`src/rtl/nibble_serial_add_ctrl.sv`:
```
// WIDTH-bit add/subtract sequenced through one external 4-bit CLA slice,
// one nibble per clock (LSB first), with valid/ready on both sides.
module nibble_serial_add_ctrl #(
  parameter int unsigned WIDTH = 16
) (
  input  logic             clk,
  input  logic             rst,
  input  logic             in_valid,
  output logic             in_ready,
  input  logic [WIDTH-1:0] op_a,
  input  logic [WIDTH-1:0] op_b,
  input  logic             op_cin,
  input  logic             op_sub,
  output logic             out_valid,
  input  logic             out_ready,
  output logic [WIDTH-1:0] result,
  output logic             cout,
  output logic             ovf,
  output logic             busy,
  output logic [3:0]       slice_a,
  output logic [3:0]       slice_b,
  output logic             slice_cin,
  input  logic [3:0]       slice_sum,
  input  logic             slice_cout
);

  localparam int unsigned NIB = WIDTH / 4;
  localparam int unsigned CW  = (NIB > 1) ? $clog2(NIB) : 1;

  typedef enum logic [1:0] {S_IDLE, S_RUN, S_DONE} state_t;

  state_t           r_state;
  state_t           w_next;
  logic [WIDTH-1:0] r_a;
  logic [WIDTH-1:0] r_b;
  logic [WIDTH-1:0] r_result;
  logic             r_sub;
  logic             r_carry;
  logic             r_cout;
  logic             r_ovf;
  logic [CW-1:0]    r_cnt;

  logic             w_accept;
  logic             w_last;
  logic [WIDTH-1:0] w_a_sh;
  logic [WIDTH-1:0] w_b_sh;
  logic [3:0]       w_a_nib;
  logic [3:0]       w_b_nib;

  assign w_accept = (r_state == S_IDLE) && in_valid;
  assign w_last   = (r_cnt == CW'(NIB - 1));
  assign w_a_sh   = r_a >> {r_cnt, 2'b00};
  assign w_b_sh   = r_b >> {r_cnt, 2'b00};
  assign w_a_nib  = w_a_sh[3:0];
  assign w_b_nib  = w_b_sh[3:0];

  assign result = r_result;
  assign cout   = r_cout;
  assign ovf    = r_ovf;

  always_ff @(posedge clk) begin
    if (rst) r_state <= S_IDLE;
    else     r_state <= w_next;
  end

  always_comb begin
    w_next    = r_state;
    in_ready  = 1'b0;
    out_valid = 1'b0;
    busy      = 1'b0;
    slice_a   = '0;
    slice_b   = '0;
    slice_cin = 1'b0;
    case (r_state)
      S_IDLE: begin
        in_ready = 1'b1;
        if (in_valid) w_next = S_RUN;
      end
      S_RUN: begin
        busy      = 1'b1;
        slice_a   = w_a_nib;
        slice_b   = w_b_nib ^ {4{r_sub}};
        slice_cin = r_carry;
        if (w_last) w_next = S_DONE;
      end
      S_DONE: begin
        busy      = 1'b1;
        out_valid = 1'b1;
        if (out_ready) w_next = S_IDLE;
      end
      default: w_next = S_IDLE;
    endcase
  end

  always_ff @(posedge clk) begin
    if (rst) begin
      r_a      <= '0;
      r_b      <= '0;
      r_sub    <= 1'b0;
      r_carry  <= 1'b0;
      r_cnt    <= '0;
      r_result <= '0;
      r_cout   <= 1'b0;
      r_ovf    <= 1'b0;
    end else if (w_accept) begin
      r_a      <= op_a;
      r_b      <= op_b;
      r_sub    <= op_sub;
      r_carry  <= op_sub | op_cin;
      r_cnt    <= '0;
      r_result <= '0;
    end else if (r_state == S_RUN) begin
      for (int unsigned i = 0; i < NIB; i++) begin
        if (r_cnt == CW'(i)) r_result[4*i +: 4] <= slice_sum;
      end
      r_carry <= slice_cout;
      // Counter parks on the last nibble instead of wrapping.
      if (!w_last) begin
        r_cnt <= r_cnt + 1'b1;
      end else begin
        r_cout <= slice_cout;
        r_ovf  <= (r_a[WIDTH-1] == (r_b[WIDTH-1] ^ r_sub)) &&
                  (slice_sum[3] != r_a[WIDTH-1]);
      end
    end
  end

endmodule

```
`config.mk`:
```
export PLATFORM = ihp-sg13g2
export DESIGN_NAME = nibble_serial_add_ctrl
export DESIGN_NICKNAME = d
export VERILOG_FILES = /design/src/rtl/nibble_serial_add_ctrl.sv
export SDC_FILE = /design/constraint.sdc
export NUM_CORES = 1
export LEC_CHECK = 0
export BUFFER_PORTS_ARGS = -buffer_cell sg13g2_buf_2
export CORE_MARGIN = 25
export CORE_UTILIZATION = 25
export DETAILED_ROUTE_END_ITERATION = 7
export HOLD_SLACK_MARGIN = 0.06
export PLACE_DENSITY_LB_ADDON = 0.1
export RECOVER_POWER = 100
export SYNTH_ARGS = -nofsm -noshare
export SYNTH_HDL_FRONTEND = slang
export SYNTH_SLANG_ARGS = --single-unit
```
`constraint.sdc`:
```
create_clock -name clk -period 1.1 [get_ports clk]
set_clock_uncertainty 0.15 [all_clocks]
set_input_delay 0.055 -clock clk [delete_from_list [all_inputs] [get_ports clk]]
set_output_delay 0.055 -clock clk [all_outputs]
set_load 0.05 [all_outputs]
```
== Word-level counts from Yosys, hierarchy flattened ==
Cells that the tools add are included.
Widths: inputs -> output; s select.
Storage, ports and cells
  bits in registers: 56
  output and inout port bits: 30
Cells by class
  add/subtract/negate cells: 1
  equal/unequal tests: 10
  shift-type cells: 2
  multiplexer cells: 12
  bitwise operators: 5
  reductions and logical operators: 14
Operators with widths (count)
  $shr 16x4->4: 2
  $reduce_and 2->1: 5
  $mux 4: 2
  $eq 2x2->1 const B: 3
  $mux 1: 6
  $mux 2: 3
  $ne 2x2->1 const B: 3
  $pmux 2 s3: 1
  $reduce_and 3->1: 2
  $eq 2x1->1 const B: 2
  $logic_not 2->1: 2
  $reduce_or 2->1: 2
  $xor 4x4->4: 1
  $add 2x1->2 const B: 1
  $logic_and 1x1->1: 2
  $not 1->1: 2
  $reduce_bool 2->1: 1
  $eq 1x1->1: 1
  $ne 1x1->1: 1
  $or 1x1->1: 1
  $xor 1x1->1: 1

== Depth between registers and ports, before layout ==
Gate-level depths: netlist (run 1).
  depth in word-level cells: 4
  mapped depth: 6
  mapped depth without buffers: 4

== Least setup slack after synthesis (run 1) ==
Ideal clock, no wire load.
  kind: register to register
  from: register r_state[0]
  to: register r_a[10]
  setup time: 126 ps
  arrival: 876 ps
  slack: -52 ps
  cell stages (with the launch flop): 7
  path buffers: 2
  period minus slack after synthesis: 1152 ps
  cells stage by stage: dfrbpq_1 -> nor2_2 -> and2_1 -> buf_4 -> buf_8 -> nand2_1 -> a21oi_1
On the way
  cells in the longest elaborated chain, start to end: 2
Ends and longest elaborated chain
  start: declaration: line 32  | state_t r_state;
  start signal: assignment: line 63  | else r_state <= w_next;
  $logic_not 2->1: line 50  | assign w_accept = (r_state == S_IDLE) && in_valid;
  $logic_and 1x1->1: line 50
  end signal: assignment: line 106  | r_a <= op_a;
  end: declaration: line 34  | logic [WIDTH-1:0] r_a;
Every way passes these cells.
A chain may end at the register's enable or synchronous reset.

== Worst setup path in the final report (run 1) ==
  from: register r_cnt[0]
  to: output port slice_a[0]
On the way
  cells in the longest elaborated chain, start to end: 2
Ends and longest elaborated chain
  start: declaration: line 41  | logic [CW-1:0] r_cnt;
  start signal: assignment: line 119  | r_cnt <= r_cnt + 1'b1;
  $shr 16x4->4: line 52  | assign w_a_sh = r_a >> {r_cnt, 2'b00};
  $mux 4: line 74  | case (r_state)
  end: declaration: line 20  | output logic [3:0] slice_a,
Every way passes these cells.

==> results of run 1 <==
[cell families (layout without fill, tap and decap cells)]
kind of cell           count (synthesis)  after routing  share of synthesized area, %
flip-flops                            56             56                         54.43
other                                  1             56                        0.1440
AO/OA/AOI/OAI                         53             53                         9.539
XOR/XNOR                               5              5                         1.440
AND/OR/NAND/NOR                      131            131                         20.88
buffers and inverters                 22            194                         6.084
multiplexers                          12             12                         7.487
[critical path: cells and delay by family, from the launching register on]
family	cells	cell delay, ns
buffers and inverters	3	0.27
flip-flops	1	0.21
multiplexers	1	0.24
AND/OR/NAND/NOR	1	0.11
[where the power goes]
group	total, W	switching [W]	internal, W
logic	0.000747	0.000312	0.000435
registers	0.00289	0.0000332	0.00286
clock network	0.00119	0.000518	0.000675
total	0.00483	0.000864	0.00397
[metrics by stage]
step / utilization [%] / TNS [ns] / power [W]
2_1_floorplan: - / -0.1544 / 0.003224
3_3_place_gp: 32.30 / -0.003625 / 0.003386
3_5_place_dp: 32.30 / -0.001241 / 0.003386
4_1_cts: 38.21 / -0.8512 / 0.004735
5_1_grt: 42.02 / -3.693 / 0.005024
6_report: 42.02 / -0.7643 / 0.004830
[registers in the layout, indices dropped and copies added (netlist names)]
name and cells:
r_cnt 2, cout 1, r_carry 1, r_state 2, r_b 16, result 16, ovf 1, r_sub 1
r_a 16
[path summary, 6_finish.rpt]
check | startpoint | end | slack [ns] | depth (start not counted)
max | r_cnt[0] | slice_a[0] | -0.1 | 5
min | rst | r_b[3] | 0.13 | 3
max reg2reg | r_state[0] | result[7] | -0.02 | 6
min reg2reg | r_b[10] | r_b[10] | 0.15 | 2
[cell usage after synthesis (3+ instances only)]
library cell,n
a21oi_1,50
buf_1,6
inv_1,3
mux2_1,4
nand2_1,85
buf_4,4
dfrbpq_1,56
nand2b_1,9
and2_1,10
nor2_1,10
nor3_1,3
nand3_1,3
buf_8,7
o21ai_1,3
mux4_1,8
xnor2_1,5
[what timing repair did]
action | in CTS | in global routing
resized for setup | 23 | 108
setup endpoints to repair | 21 | 61
setup buffers | 6 | 17
pin swaps | 1 | 17
hold buffers | 44 | 0
hold endpoints to repair | 56 | 0
[cell type report]
| type | count | area share (%) |
|---|---|---|
| multi-input combinational | 201 | 28.22 |
| inverter | 3 | 0.2188 |
| tie | 56 | 4.900 |
| timing repair buffer | 175 | 30.37 |
| sequential | 56 | 33.12 |
| clock buffer | 16 | 3.172 |
[cells in the final DEF (no fill, tap or decap), types with 4 or more instances in the layout]
| master | synthesis | routed |
|---|---|---|
| buf_4 | 4 | 4 |
| and2_2 | 0 | 4 |
| and2_1 | 10 | 6 |
| nor2_2 | 1 | 5 |
| buf_1 | 6 | 45 |
| nor2_1 | 10 | 6 |
| dlygate4sd3_1 | 0 | 43 |
| a21oi_1 | 50 | 23 |
| mux2_1 | 4 | 4 |
| nand2_2 | 1 | 51 |
| buf_2 | 1 | 54 |
| dfrbpq_1 | 56 | 54 |
| mux4_1 | 8 | 8 |
| a21oi_2 | 0 | 27 |
| nand2_1 | 85 | 35 |
| buf_16 | 0 | 7 |
| nand2b_1 | 9 | 9 |
| buf_8 | 7 | 37 |
| tiehi | 1 | 56 |
| xnor2_1 | 5 | 5 |
[metal layers]
metal	part of all wire [%]	routed length, um	vias up	track usage [%]
Metal5	0	0	-	0
Metal4	0.17	20	0	0
Metal3	44	5261	8	7.390
Metal2	56	6733	996	10.70
Metal1	-	-	1377	-
==> flow_summary.json, run 1 <==
{
  "status": "finished, violations left",
  "violations": "setup timing",
  "io_buffers": 72,
  "viasPerCell": 4.696,
  "gp_congestion": 0.5178,
  "n_tap_cell": 0,
  "synth_top_cell_by_area": "dfrbpq_1",
  "cp.required_ns": 0.89,
  "synthCells": 280,
  "cts_tree": "done",
  "htree_levels": 3,
  "ys_warn_count": 1,
  "netlist.area_leader.share_pct": 54.43,
  "path_max_fanout": 7,
  "synthesis.area_mm2": 0.005040,
  "grt_pass1_wl_mm": 18.08,
  "power_leakage_nw": 776.3,
  "synth_area_leaders": "dfrbpq_1, nand2_1, a21oi_1",
  "multi_input_area_mm2": 0.002341,
  "fin_nets": 545,
  "yosysUniqueCellTypes": 27,
  "row_count": 37,
  "hold_violations": 0,
  "dpl_cell_area_mm2": 0.006376,
  "cp_slowest_cell": "mux4_1",
  "setup_viol": 19,
  "antenna_found_initial": 0,
  "drt-total-wl_mm": 12.01,
  "drc": 0,
  "cts.sinks": 56,
  "grt_pass1_vias": 2706,
  "start_util_pct": 25.54,
  "die_y_um": 192.0,
  "rsz0062_at_grt": "true",
  "drive_gt1_share_pct": 39.25,
  "register_area_mm2": 0.002747,
  "postSynthAreaPerCell_um2": 18.00,
  "drtIter0Drc": 59,
  "design_area_mm2": 0.008294,
  "timing.hold.ws_ns": 0.1350,
  "place_hpwl_mm": 9.269,
  "dp.cells": 425,
  "clock.fmax_mhz": 836.2,
  "post-route-period-util_pct": 108.7,
  "ys_seq_elements": 56,
  "antenna_cells": 0,
  "slowest_delay_ns": 0.24,
  "clk_pin_slew_ns": 0.03,
  "grt-ovfl-total": 0,
  "cts_max_path_buffers": 2,
  "fin_ws_ns": -0.09592,
  "io_pins": 73,
  "cp-end-kind": "primary output",
  "firstDrtPassIters": 4,
  "slew_viol_final": 0,
  "fanout_violations": 0,
  "tightest_slew_ns": 0.2354,
  "nFillCells": 1229,
  "root_buffer": "buf_8",
  "slew_headroom_pct": 90.61,
  "hold_class": "in2reg",
  "dieArea_mm2": 0.03686,
  "drv_cap": 0,
  "area_delta_synth_final_pct": 64.54,
  "crit_chain": "buf_16 -> buf_1 -> mux4_1 -> and2_2 -> buf_8",
  "yosysSeqAreaShare_pct": 54.43,
  "crit_type": "reg2out",
  "worstPathArrival_ns": 0.99,
  "dieWidth_um": 192.0,
  "power.density_mw_per_mm2": 582.4,
  "min_period_ns": 1.196,
  "peakVddDrop_v": 0.007450,
  "finalNonFillerCells": 507,
  "track_usage_pct": 4.435,
  "start_kind": "flop",
  "wire_per_inst_um": 23.70,
  "grt_max_degree": 9,
  "insertion_delay_ns": 0.17,
  "yosys_most_used_dff": "dfrbpq_1",
  "cts_buffers": 9,
  "antenna_left": 0,
  "via_count": 2381,
  "pre_cts_slack_ns": -0.001241,
  "core_area_mm2": 0.01974
}
(Power assumes the default switching activity.)
==> run 2: changes to the inputs <==
Settings changed: CELL_PAD_IN_SITES_DETAIL_PLACEMENT set to 1, CELL_PAD_IN_SITES_GLOBAL_PLACEMENT set to 1, RECOVER_POWER 100 to 25.
==> flow_summary.json, run 2 (same netlist as run 1, synthesis figures left out) <==
{
  "min_period_ns": 1.193,
  "clock.fmax_mhz": 838.5,
  "hold_path.startpoint": "in_valid",
  "grt_use_metal3_pct": 7.787,
  "grt_pass1_wl_mm": 18.71,
  "post-route-period-util_pct": 108.4,
  "rr_startpoint": "r_state[0]",
  "cp-end-kind": "primary output",
  "power_leakage_nw": 761.7,
  "area_delta_synth_final_pct": 54.50,
  "metal4_usage_pct": 0,
  "nFillCells": 1384,
  "drc": 0,
  "status": "finished, violations left",
  "wire_per_inst_um": 25.54,
  "setup_viol": 9,
  "root_buffer": "buf_8",
  "row_count": 37,
  "viasPerCell": 4.784,
  "cts_tree": "done",
  "core_area_mm2": 0.01974,
  "grt_max_degree": 9,
  "die_y_um": 192.0,
  "slew_viol_final": 0,
  "cts_buffers": 9,
  "worstPathArrival_ns": 0.99,
  "p_total_w": 0.004723,
  "design_area_mm2": 0.007787,
  "via_count": 2387,
  "antenna_cells": 0,
  "drtIter0Drc": 53,
  "fin_ws_ns": -0.09266,
  "hold_violations": 0,
  "path_max_fanout": 8,
  "dieArea_mm2": 0.03686,
  "layout_common_cells": "buf_2, tiehi, dfrbpq_1",
  "peakVddDrop_v": 0.006930,
  "rr_worst_depth": 6,
  "io_pins": 73,
  "min_to": "result[3]",
  "worst-r2r-setup-slack_ns": -0.02,
  "crit_type": "reg2out",
  "drive_gt1_share_pct": 33.07,
  "antenna_found_initial": 0,
  "io_buffers": 72,
  "busiest_layer": "Metal2",
  "cts.sinks": 56,
  "start_util_pct": 25.54,
  "drt-total-wl_mm": 12.74,
  "gr-usage-metal2_pct": 11.41,
  "insertion_delay_ns": 0.18,
  "track_usage_pct": 4.703,
  "slew_headroom_pct": 90.52,
  "final_common_cell": "buf_2",
  "dpl_cell_area_mm2": 0.006363,
  "antenna_left": 0,
  "start_kind": "flop",
  "cts_max_path_buffers": 2,
  "drv_cap": 0,
  "timing.rr.end": "cout",
  "firstDrtPassIters": 4,
  "hold_class": "in2reg",
  "power.density_mw_per_mm2": 606.5,
  "tightest_slew_ns": 0.2377,
  "clk_pin_slew_ns": 0.03,
  "violations": "setup timing",
  "rsz0062_at_grt": "true",
  "n_tap_cell": 0,
  "gp_congestion": 0.5099,
  "fanout_violations": 0,
  "fin_nets": 537,
  "min_path_cells": 5,
  "htree_levels": 3,
  "place_hpwl_mm": 9.678,
  "grt-ovfl-total": 0,
  "dieWidth_um": 192.0,
  "cp.required_ns": 0.89,
  "grt_pass1_vias": 2648
}
## run 2: cell count changes in the layout (fill, tap and decap cells not counted), sizes merged
cell and change:
buf -6, dlygate4sd2 -1, dlygate4sd3 -1
## run 2: area by class of cell
class	count	area [um^2]	area share [%]
Clock buffer	16	263.1	3.378
Multi-Input combinational cell	201	2203	28.29
Sequential cell	56	2749	35.30
Inverter	3	18.14	0.2330
Tie cell	56	406.4	5.219
Timing Repair Buffer	167	2148	27.59
## run 2: timing repair
action / in CTS / in global routing
hold buffers: 42 / 0
endpoints found under the hold margin: 54 / 0
endpoints found under the setup margin: 21 / 53
gates resized for setup: 22 / 36
pin swaps: 0 / 14
setup buffers: 3 / 14
## run 2: stage by stage
step | setup WS, ns | hold slack (ns) | utilization (%) | TNS [ns] | std cells
final | -0.09266 | 0.08686 | 39.46 | -0.6681 | 499
after global routing | -0.1794 | 0.1226 | 39.46 | -2.067 | 499
after floorplan | -0.01407 | 0.003868 | - | -0.1544 | 335
after CTS | -0.1258 | 0.08039 | 37.79 | -1.622 | 485
after global placement | -0.01541 | 0.07603 | 32.24 | -0.06291 | 424
after detailed placement | -0.02903 | 0.07989 | 32.24 | -0.08909 | 424
## run 2: metal layers
layer	up-vias	routed length, um
Metal1	1356	-
Metal4	0	19
Metal5	-	0
Metal2	1025	6901
Metal3	6	5822
## run 2: worst max-delay path, stage by stage, from the launching register on
cell and delay [ns]:
dfrbpq_2 0.20, buf_4 0.12, buf_8 0.09, mux4_1 0.22, and2_1 0.08, buf_4 0.10
## run 2: power by group
part	internal (W)	switching [W]	total, W
Clock	0.000675	0.000522	0.00120
Combinational	0.000351	0.000285	0.000637
Sequential	0.00286	0.0000330	0.00289
## run 2: worst max-delay path by stage
stage	startpoint	endpoint	slack (ns)
after floorplan	r_state[0]	r_a[10]	-0.01
after global placement	r_cnt[0]	result[3]	-0.02
after detailed placement	r_cnt[0]	result[3]	-0.03
after CTS	r_cnt[0]	slice_b[2]	-0.13
after global routing	r_cnt[0]	slice_b[0]	-0.18
final	r_cnt[0]	slice_a[3]	-0.09
==> run 3: changes to the inputs <==
Settings changed: PLACE_DENSITY set to 0.63, PLACE_DENSITY_LB_ADDON 0.1 to unset, SKIP_CTS_REPAIR_TIMING set to 1.
Clock period 1.1 ns to 1.2 ns, I/O delays scaled along.
==> flow_summary.json, run 3 (same netlist as run 1, synthesis figures left out) <==
{
  "gp_congestion": 0.5140,
  "area_delta_synth_final_pct": 43.41,
  "io_pins": 73,
  "swShare_pct": 17.01,
  "rsz0062_at_grt": "true",
  "cp-end-kind": "primary output",
  "worstPathArrival_ns": 1.00,
  "slew_viol_final": 0,
  "start_util_pct": 25.54,
  "cp.required_ns": 0.99,
  "hold_violations": 0,
  "utilization_pct": 36.62,
  "pre_cts_slack_ns": -0.02990,
  "path_max_fanout": 8,
  "antenna_cells": 0,
  "viasPerCell": 4.891,
  "crit_type": "reg2out",
  "drt-total-wl_mm": 12.33,
  "post-route-period-util_pct": 100.6,
  "metal3_length_mm": 5.297,
  "pwr-share-clk_pct": 23.9,
  "cts_buffers": 9,
  "grt_max_degree": 9,
  "drc": 0,
  "p_total_w": 0.004149,
  "power_leakage_nw": 786.4,
  "htree_levels": 3,
  "slew_headroom_pct": 90.26,
  "n_tap_cell": 0,
  "fin_ws_ns": -0.006824,
  "tightest_slew_ns": 0.2442,
  "cts_max_path_buffers": 2,
  "clock.fmax_mhz": 828.6,
  "root_buffer": "buf_8",
  "layout_common_cells": "nand2_1, tiehi, dfrbpq_1",
  "wire_per_inst_um": 25.75,
  "seq_power_share_pct": 63.8,
  "firstDrtPassIters": 4,
  "hold_class": "in2reg",
  "core_area_mm2": 0.01974,
  "row_count": 37,
  "fin_nets": 524,
  "antenna_found_initial": 0,
  "clk_pin_slew_ns": 0.03,
  "track_usage_pct": 4.350,
  "insertion_delay_ns": 0.18,
  "grt-ovfl-total": 0,
  "switching_power_w": 0.0007057,
  "antenna_left": 0,
  "dieWidth_um": 192.0,
  "grt_pass1_wl_mm": 17.43,
  "final_common_cell": "nand2_1",
  "peakVddDrop_v": 0.005784,
  "design_area_mm2": 0.007229,
  "status": "finished, violations left",
  "wl_metal2_mm": 6.906,
  "cts_tree": "done",
  "drv_cap": 0,
  "place_hpwl_mm": 9.686,
  "grt_pass1_vias": 2474,
  "cts.sinks": 56,
  "drtIter0Drc": 88,
  "setup_viol": 1,
  "metal4_length_um": 130,
  "start_kind": "flop",
  "internal_power_w": 0.003443,
  "die_y_um": 192.0,
  "violations": "setup timing",
  "dpl_cell_area_mm2": 0.006131,
  "drive_gt1_share_pct": 19.83,
  "min_period_ns": 1.207,
  "io_buffers": 72,
  "dieArea_mm2": 0.03686,
  "timing.hold.ws_ns": 0.06804,
  "combPwrFrac_pct": 12.3,
  "fanout_violations": 0,
  "power.density_mw_per_mm2": 574.0,
  "via_count": 2343
}
==> run 3: cell types whose count changed in the layout (fill, tap and decap cells not counted), sizes merged <==
| cell | change |
|---|---|
| buf | -21 |
| dlygate4sd3 | +1 |
==> run 3: metrics by stage <==
step	instances	TNS [ns]
2_1_floorplan	335	0
3_3_place_gp	420	0
3_5_place_dp	420	-0.02990
4_1_cts	429	-0.9532
5_1_grt	479	-0.6655
6_report	479	-0.006824
==> run 3: worst max-delay path, cell delays in order (launching register included) <==
cell      delay, ns
dfrbpq_2       0.19
buf_8          0.09
buf_8          0.09
mux4_1         0.20
and2_1         0.12
buf_4          0.14
==> run 3: power groups by stage <==
stage | Combinational, W | Sequential (W) | Clock [W]
after floorplan | 0.000254 | 0.00267 | 0
after global placement | 0.000387 | 0.00267 | 0
after detailed placement | 0.000392 | 0.00267 | 0
after CTS | 0.000393 | 0.00265 | 0.00104
after global routing | 0.000558 | 0.00265 | 0.00110
final | 0.000509 | 0.00265 | 0.000993
==> run 3: metal layers <==
metal	GRT usage [%]	share of wire (%)	up-vias
Metal1	-	-	1328
Metal5	0	0	-
Metal3	7.153	43	18
Metal4	0.09758	1.1	0
Metal2	10.51	56	997
==> run 3: area by class of cell <==
type / count / area, um^2
clock buffers: 9 / 212.3
fillers: 1403 / 12510
inverters: 3 / 16.33
multi-input cells: 201 / 1999
flip-flops and latches: 56 / 2747
tie cells: 56 / 406.4
repair buffers: 154 / 1847
==> run 3: worst paths after layout <==
kind | endpoint | cells past startpoint | from | slack (ns)
max | slice_a[2] | 5 | r_cnt[0] | -0.007
min | r_a[4] | 3 | rst | 0.07
max reg2reg | result[4] | 5 | r_state[0] | 0.09
min reg2reg | result[14] | 2 | result[14] | 0.15
